## src/rtl/fetch_ctrl_if.sv

```systemverilog
// Handshake/bus bundle between the fetch controller and the pipeline.
// The slave modport is the controller; the master modport drives the requests.
interface fetch_ctrl_if;
    logic [31:0] pc_f;
    logic        hz_stall;
    logic        redirect_d;
    logic [31:0] target_d;
    logic        md_start_e;
    logic        md_is_div_e;
    logic        md_use_d;
    logic        pc_we;
    logic [31:0] npc;
    logic        stall_d;
    logic        flush_e;
    logic        md_busy;
    logic        halted;

    modport slave (
        input  pc_f, hz_stall, redirect_d, target_d, md_start_e, md_is_div_e, md_use_d,
        output pc_we, npc, stall_d, flush_e, md_busy, halted
    );

    modport master (
        output pc_f, hz_stall, redirect_d, target_d, md_start_e, md_is_div_e, md_use_d,
        input  pc_we, npc, stall_d, flush_e, md_busy, halted
    );
endinterface

```

## src/rtl/fetch_ctrl.sv

```systemverilog
// Fetch controller: PC write/next-PC selection, hazard and mult/div interlock,
// pending redirect across stalls, and a permanent halt on an illegal next PC.
module fetch_ctrl (
    input  logic       clk,
    input  logic       reset,
    fetch_ctrl_if.slave bus
);
    typedef enum logic {RUN, HALT} state_e;

    localparam logic [31:0] PC_LO = 32'h0000_3000;
    localparam logic [31:0] PC_HI = 32'h0000_6FFC;

    state_e      state_q, state_d;
    logic [3:0]  md_cnt_q, md_cnt_d;
    logic        pend_vld_q, pend_vld_d;
    logic [31:0] pend_addr_q, pend_addr_d;
    logic        halted_q;

    logic        md_busy, stall, range_bad, pc_we, stall_d, flush_e;
    logic [31:0] npc;

    assign md_busy = (md_cnt_q != 4'd0);
    assign stall   = bus.hz_stall | (bus.md_use_d & (md_busy | bus.md_start_e));

    // A redirect in this cycle beats one held over from an earlier stall.
    always_comb begin
        npc = bus.pc_f + 32'd4;
        if (bus.redirect_d)
            npc = bus.target_d;
        else if (pend_vld_q)
            npc = pend_addr_q;
    end

    assign range_bad = (npc[1:0] != 2'b00) || (npc < PC_LO) || (npc > PC_HI);

    always_comb begin
        state_d = state_q;
        pc_we   = 1'b0;
        stall_d = 1'b1;
        flush_e = 1'b1;
        case (state_q)
            RUN: begin
                if (!stall) begin
                    stall_d = 1'b0;
                    flush_e = 1'b0;
                    if (range_bad)
                        state_d = HALT;
                    else
                        pc_we = 1'b1;
                end
            end
            HALT: begin
                state_d = HALT;
            end
        endcase
    end

    // The mult/div counter runs regardless of the controller state.
    always_comb begin
        md_cnt_d = md_cnt_q;
        if (bus.md_start_e)
            md_cnt_d = bus.md_is_div_e ? 4'd10 : 4'd5;
        else if (md_busy)
            md_cnt_d = md_cnt_q - 4'd1;
    end

    always_comb begin
        pend_vld_d  = pend_vld_q;
        pend_addr_d = pend_addr_q;
        if (pc_we) begin
            pend_vld_d = 1'b0;
        end else if (bus.redirect_d) begin
            pend_vld_d  = 1'b1;
            pend_addr_d = bus.target_d;
        end
    end

    always_ff @(posedge clk or negedge reset) begin
        if (!reset) begin
            state_q     <= RUN;
            md_cnt_q    <= 4'd0;
            pend_vld_q  <= 1'b0;
            pend_addr_q <= 32'd0;
            halted_q    <= 1'b0;
        end else begin
            state_q     <= state_d;
            md_cnt_q    <= md_cnt_d;
            pend_vld_q  <= pend_vld_d;
            pend_addr_q <= pend_addr_d;
            halted_q    <= (state_d == HALT);
        end
    end

    assign bus.pc_we   = pc_we;
    assign bus.npc     = npc;
    assign bus.stall_d = stall_d;
    assign bus.flush_e = flush_e;
    assign bus.md_busy = md_busy;
    assign bus.halted  = halted_q;
endmodule

```

## src/flat_wrapper.sv

```systemverilog
// flat-port wrapper written by rule: the top's interface ports become plain ports
module fetch_ctrl_flat 
  (clk, reset, bus_pc_f, bus_hz_stall, bus_redirect_d, bus_target_d, bus_md_start_e, bus_md_is_div_e, bus_md_use_d, bus_pc_we, bus_npc, bus_stall_d, bus_flush_e, bus_md_busy, bus_halted);
  fetch_ctrl_if bus_i ();
  input  logic clk;
  input  logic reset;
  input wire logic [$bits(bus_i.pc_f)-1:0] bus_pc_f;
  input wire logic [$bits(bus_i.hz_stall)-1:0] bus_hz_stall;
  input wire logic [$bits(bus_i.redirect_d)-1:0] bus_redirect_d;
  input wire logic [$bits(bus_i.target_d)-1:0] bus_target_d;
  input wire logic [$bits(bus_i.md_start_e)-1:0] bus_md_start_e;
  input wire logic [$bits(bus_i.md_is_div_e)-1:0] bus_md_is_div_e;
  input wire logic [$bits(bus_i.md_use_d)-1:0] bus_md_use_d;
  output wire logic [$bits(bus_i.pc_we)-1:0] bus_pc_we;
  output wire logic [$bits(bus_i.npc)-1:0] bus_npc;
  output wire logic [$bits(bus_i.stall_d)-1:0] bus_stall_d;
  output wire logic [$bits(bus_i.flush_e)-1:0] bus_flush_e;
  output wire logic [$bits(bus_i.md_busy)-1:0] bus_md_busy;
  output wire logic [$bits(bus_i.halted)-1:0] bus_halted;
  assign bus_i.pc_f = bus_pc_f;
  assign bus_i.hz_stall = bus_hz_stall;
  assign bus_i.redirect_d = bus_redirect_d;
  assign bus_i.target_d = bus_target_d;
  assign bus_i.md_start_e = bus_md_start_e;
  assign bus_i.md_is_div_e = bus_md_is_div_e;
  assign bus_i.md_use_d = bus_md_use_d;
  assign bus_pc_we = bus_i.pc_we;
  assign bus_npc = bus_i.npc;
  assign bus_stall_d = bus_i.stall_d;
  assign bus_flush_e = bus_i.flush_e;
  assign bus_md_busy = bus_i.md_busy;
  assign bus_halted = bus_i.halted;
  fetch_ctrl u_core (.clk(clk), .reset(reset), .bus(bus_i));
endmodule
```

## config.mk

```make
export PLATFORM = ihp-sg13g2
export DESIGN_NAME = fetch_ctrl_flat
export DESIGN_NICKNAME = d
export VERILOG_FILES = /design/src/rtl/fetch_ctrl_if.sv /design/src/rtl/fetch_ctrl.sv /design/src/flat_wrapper.sv
export SDC_FILE = /design/constraint.sdc
export NUM_CORES = 1
export LEC_CHECK = 0
export BUFFER_PORTS_ARGS = -buffer_cell sg13g2_buf_2
export CORE_MARGIN = 20
export CORE_UTILIZATION = 41
export CTS_CLUSTER_DIAMETER = 30
export DETAILED_ROUTE_END_ITERATION = 12
export GPL_TIMING_DRIVEN = 0
export PLACE_DENSITY = 0.67
export SLEW_MARGIN = 10
export SYNTH_ARGS = -nofsm -noshare
export SYNTH_HDL_FRONTEND = slang
export SYNTH_SLANG_ARGS = --single-unit
```

## constraint.sdc

```tcl
create_clock -name clk -period 1.9 [get_ports clk]
set_input_delay 0.19 -clock clk [delete_from_list [all_inputs] [get_ports clk]]
set_output_delay 0.19 -clock clk [all_outputs]
set_load 0.1 [all_outputs]
```

==> impl_results.md <==
* Final Wtd Congestion at 0.527
* Max Cap Viol at 0
* Violated checks: setup timing
* Final min period at 2.18 ns
* Crit-path slowest cell: or4_1
* Clk buf depth at 2
* Post-route ant nets at 0
* Worst Hold Class: primary input to register
* Placed cells at 551
* Distinct cells, synth at 37
* P&R area growth vs syn at 45.8%
* Post-DP HPWL at 14.9 mm
* YS warnings at 1
* Startpoint types: primary input
* Gate Count Post-Synth at 421
* DR vias at 4,006
* Worst Skew at 0.00762 ns
* Metal3 routed WL at 8.06 mm
* Crit path cell chain: buf_2, nand4_1, buf_4, buf_16, buf_8, or4_1, o21ai_1, nand3_1, nor4_2, nand4_1, buf_1, buf_1, buf_1, buf_2, buf_1, buf_1, buf_1, buf_2, nor4_2, o21ai_1
* PD cells at 267 nW/um2
* CP arrival at 2.28 ns
* I/O pin count at 108
* Most frequent CP cell: buf_1
* Final period utilization at 1.15
* Core Box Area at 14,100 um2
* Vias in the first global route at 3,912
* Worst Setup End Kind: register
* Die area at 25,700 um2
* Diode count at 0
* Antenna violations before repair at 0
* Headroom to the max-slew limit at 0.886
* Row count at 31
* Metal4 wire len at 1.65 mm
* Post-DR vias/cell at 6.51
* Avg Inst Size Synth at 14.1 um2
* Worst-Margin Slew at 0.285 ns
* Clk pwr share at 0.169
* Gate power share at 0.321
* CTS Root Cell: buf_4
* Area of the mapped netlist at 5920 um2
* Max-fanout violation count at 0
* DIE WIDTH at 160 um
* Max-slew violations at 0
* Crit-path max cell delay at 0.18 ns
* Core Util, Final at 0.614
* Final net count at 686
* Routed wire length at 19.7 mm
* Synth area leader: dfrbpq_1
* Hold slack at 0.127 ns
* DRT Pass-1 Iters at 5
* First-pass GRT wire length at 28.5 mm
* Flop pwr share at 0.510
* Multi-input combinational cell area at 3610 um2
* CP required at 2.01 ns
* Hold Fails Final Rpt at 0
* Dominant cells by area after synthesis: dfrbpq_1 (31%), a21o_1 (5.4%), a21oi_1 (5.1%), o21ai_1 (4.7%), nand2_1 (4.5%)
* FMAX at 0.459 GHz
* Starting Density at 0.421
* Pleak at 0.413 uW
* Storage cell area at 1860 um2
* Worst Setup Path Type: primary input to register
* Metal2 Wirelength at 9.91 mm
* Post-route insts no fill at 615
* CTS tree: built
* Synth top area share at 0.314
* RSZ-0062 raised after global routing: true
* #FFs+latches synth at 38
* Clock H-tree levels at 3
* Register area share after synthesis at 0.314
* Layout fillers at 747
* CP max FO at 8
* Pint at 1610 uW
* Sw power at 703 uW
* DRC at 0
* Slack of the critical path at -0.278 ns
* CTS clk-pin slew, worst paths at 0.04 ns
* Syn nets at 492
* Most common cell after layout, fill and taps aside: buf_2
* 1st-iter DRT viols at 283
* Final Total Pwr at 2310 uW
* N_taps at 0
* DR WL/cell at 32.0 um
* Outcome: complete, but fails checks
* Top Layer Used: Metal5
* Gr ovfl total at 0
* Max VDD drop at 3930 uV
* Die H at 160 um
* CTS buffer count at 9
* GRT Util Overall at 0.101
* Most frequent cells in the layout: buf_2 (112), buf_1 (55), nand2_1 (37), dfrbpq_1 (37), o21ai_1 (31)
* Buffers on Ports at 103
* Largest net degree at the start of global routing at 9
* Final setup vio count at 34
* Switch share at 0.304
* Fraction of layout instances using a drive strength above 1 at 0.341
* Clk Latency, worst-skew pair at 0.23 ns
* Sink Count at 38
==> synth_stat cells <==
| cell | instances |
|---|---|
| mux2_1 | 11 |
| and4_1 | 4 |
| buf_1 | 15 |
| a21o_1 | 25 |
| buf_4 | 12 |
| or2_1 | 4 |
| nor4_1 | 10 |
| a221oi_1 | 5 |
| nor3_1 | 12 |
| and3_1 | 1 |
| buf_8 | 3 |
| or4_2 | 1 |
| dfrbpq_1 | 38 |
| mux2_2 | 9 |
| a22oi_1 | 4 |
| or3_1 | 3 |
| nand2_2 | 1 |
| nor2b_1 | 6 |
| or3_2 | 1 |
| xor2_1 | 6 |
| nand2b_1 | 19 |
| or4_1 | 4 |
| nand2b_2 | 1 |
| nand3_1 | 29 |
| a21oi_1 | 33 |
| o21ai_1 | 31 |
| xnor2_1 | 9 |
| buf_2 | 4 |
| inv_1 | 15 |
| nor4_2 | 4 |
| and2_1 | 27 |
| nand4_1 | 13 |
| or2_2 | 1 |
| buf_16 | 2 |
| nand3b_1 | 3 |
| nor2_1 | 18 |
| nand2_1 | 37 |
==> critical path, delay by kind of cell <==
| family | cells | cell delay [ns] |
|---|---|---|
| buffers and inverters | 12 | 0.96 |
| AND/OR/NAND/NOR | 6 | 0.94 |
| AO/OA/AOI/OAI | 2 | 0.18 |
==> power by group through the flow <==
stage | Combinational [uW] | Clock [uW] | Sequential [uW]
2_1_floorplan | 438 | 0 | 1180
3_3_place_gp | 610 | 0 | 1190
3_5_place_dp | 632 | 0 | 1190
4_1_cts | 715 | 394 | 1180
5_1_grt | 781 | 429 | 1180
6_report | 741 | 389 | 1180
==> sequential cells by signal, indices dropped and copies added, names as in the netlist <==
register	flops
u_core.md_cnt_q	4
u_core.pend_vld_q	1
u_core.state_q	1
u_core.pend_addr_q	32
==> worst paths after layout <==
check	start	to	slack (ns)	cells after the start
hold reg to reg	u_core.pend_addr_q[27]$_DFFE_PN0P_	u_core.pend_addr_q[27]$_DFFE_PN0P_	0.31	2
hold / removal	bus_md_is_div_e	u_core.md_cnt_q[2]$_DFFE_PN0P_	0.13	2
max in group asynchronous	reset	u_core.pend_addr_q[2]$_DFFE_PN0P_	0.97	4
setup / recovery	bus_pc_f[3]	u_core.state_q$_DFF_PN0_	-0.28	20
min in group asynchronous	reset	u_core.pend_addr_q[29]$_DFFE_PN0P_	0.28	2
setup reg to reg	u_core.pend_vld_q$_DFFE_PN0P_	u_core.state_q$_DFF_PN0_	-0.25	20
==> final cells by class <==
cell class / count / area share
Timing Repair Buffer: 188 / 0.276
Buffer: 31 / 0.0637
Clock inverter: 2 / 0.00126
Multi-Input combinational cell: 332 / 0.418
Clock buffer: 9 / 0.0151
Sequential cell: 38 / 0.216
Inverter: 15 / 0.00966
==> routing by layer <==
| layer | track usage | vias to the layer above |
|---|---|---|
| Metal5 | 0 | - |
| Metal4 | 0.00971 | 8 |
| Metal3 | 0.147 | 232 |
| Metal2 | 0.260 | 1863 |
| Metal1 | - | 1903 |
==> cell families (layout without fill, tap and decap cells) <==
family	count (synthesis)	in the layout	synth area share
and+or+nand+nor	199	199	0.319
AOI/OAI and AO/OA	98	98	0.171
buffers and inverters	51	245	0.0949
DFF	38	38	0.314
muxes	20	20	0.0640
xor gates and xnor gates	15	15	0.0368
==> stage by stage <==
step / worst slack (ns) / setup TNS, ns / instance area (um2)
2_1_floorplan: -1.67 / -54.19 / 5970
5_1_grt: -0.363 / -10.00 / 8640
3_5_place_dp: -1.61 / -44.40 / 7110
3_3_place_gp: -0.629 / -18.98 / 6910
6_report: -0.278 / -7.41 / 8640
4_1_cts: -0.222 / -5.91 / 8420
==> timing repair <==
action | CTS | global route
setup endpoints to repair | 55 | 42
hold buffers | 0 | 0
setup buffers | 75 | 19
pin swaps | 25 | 22
gates resized for setup | 101 | 35
Note: power is estimated with default switching activity, not from simulation.
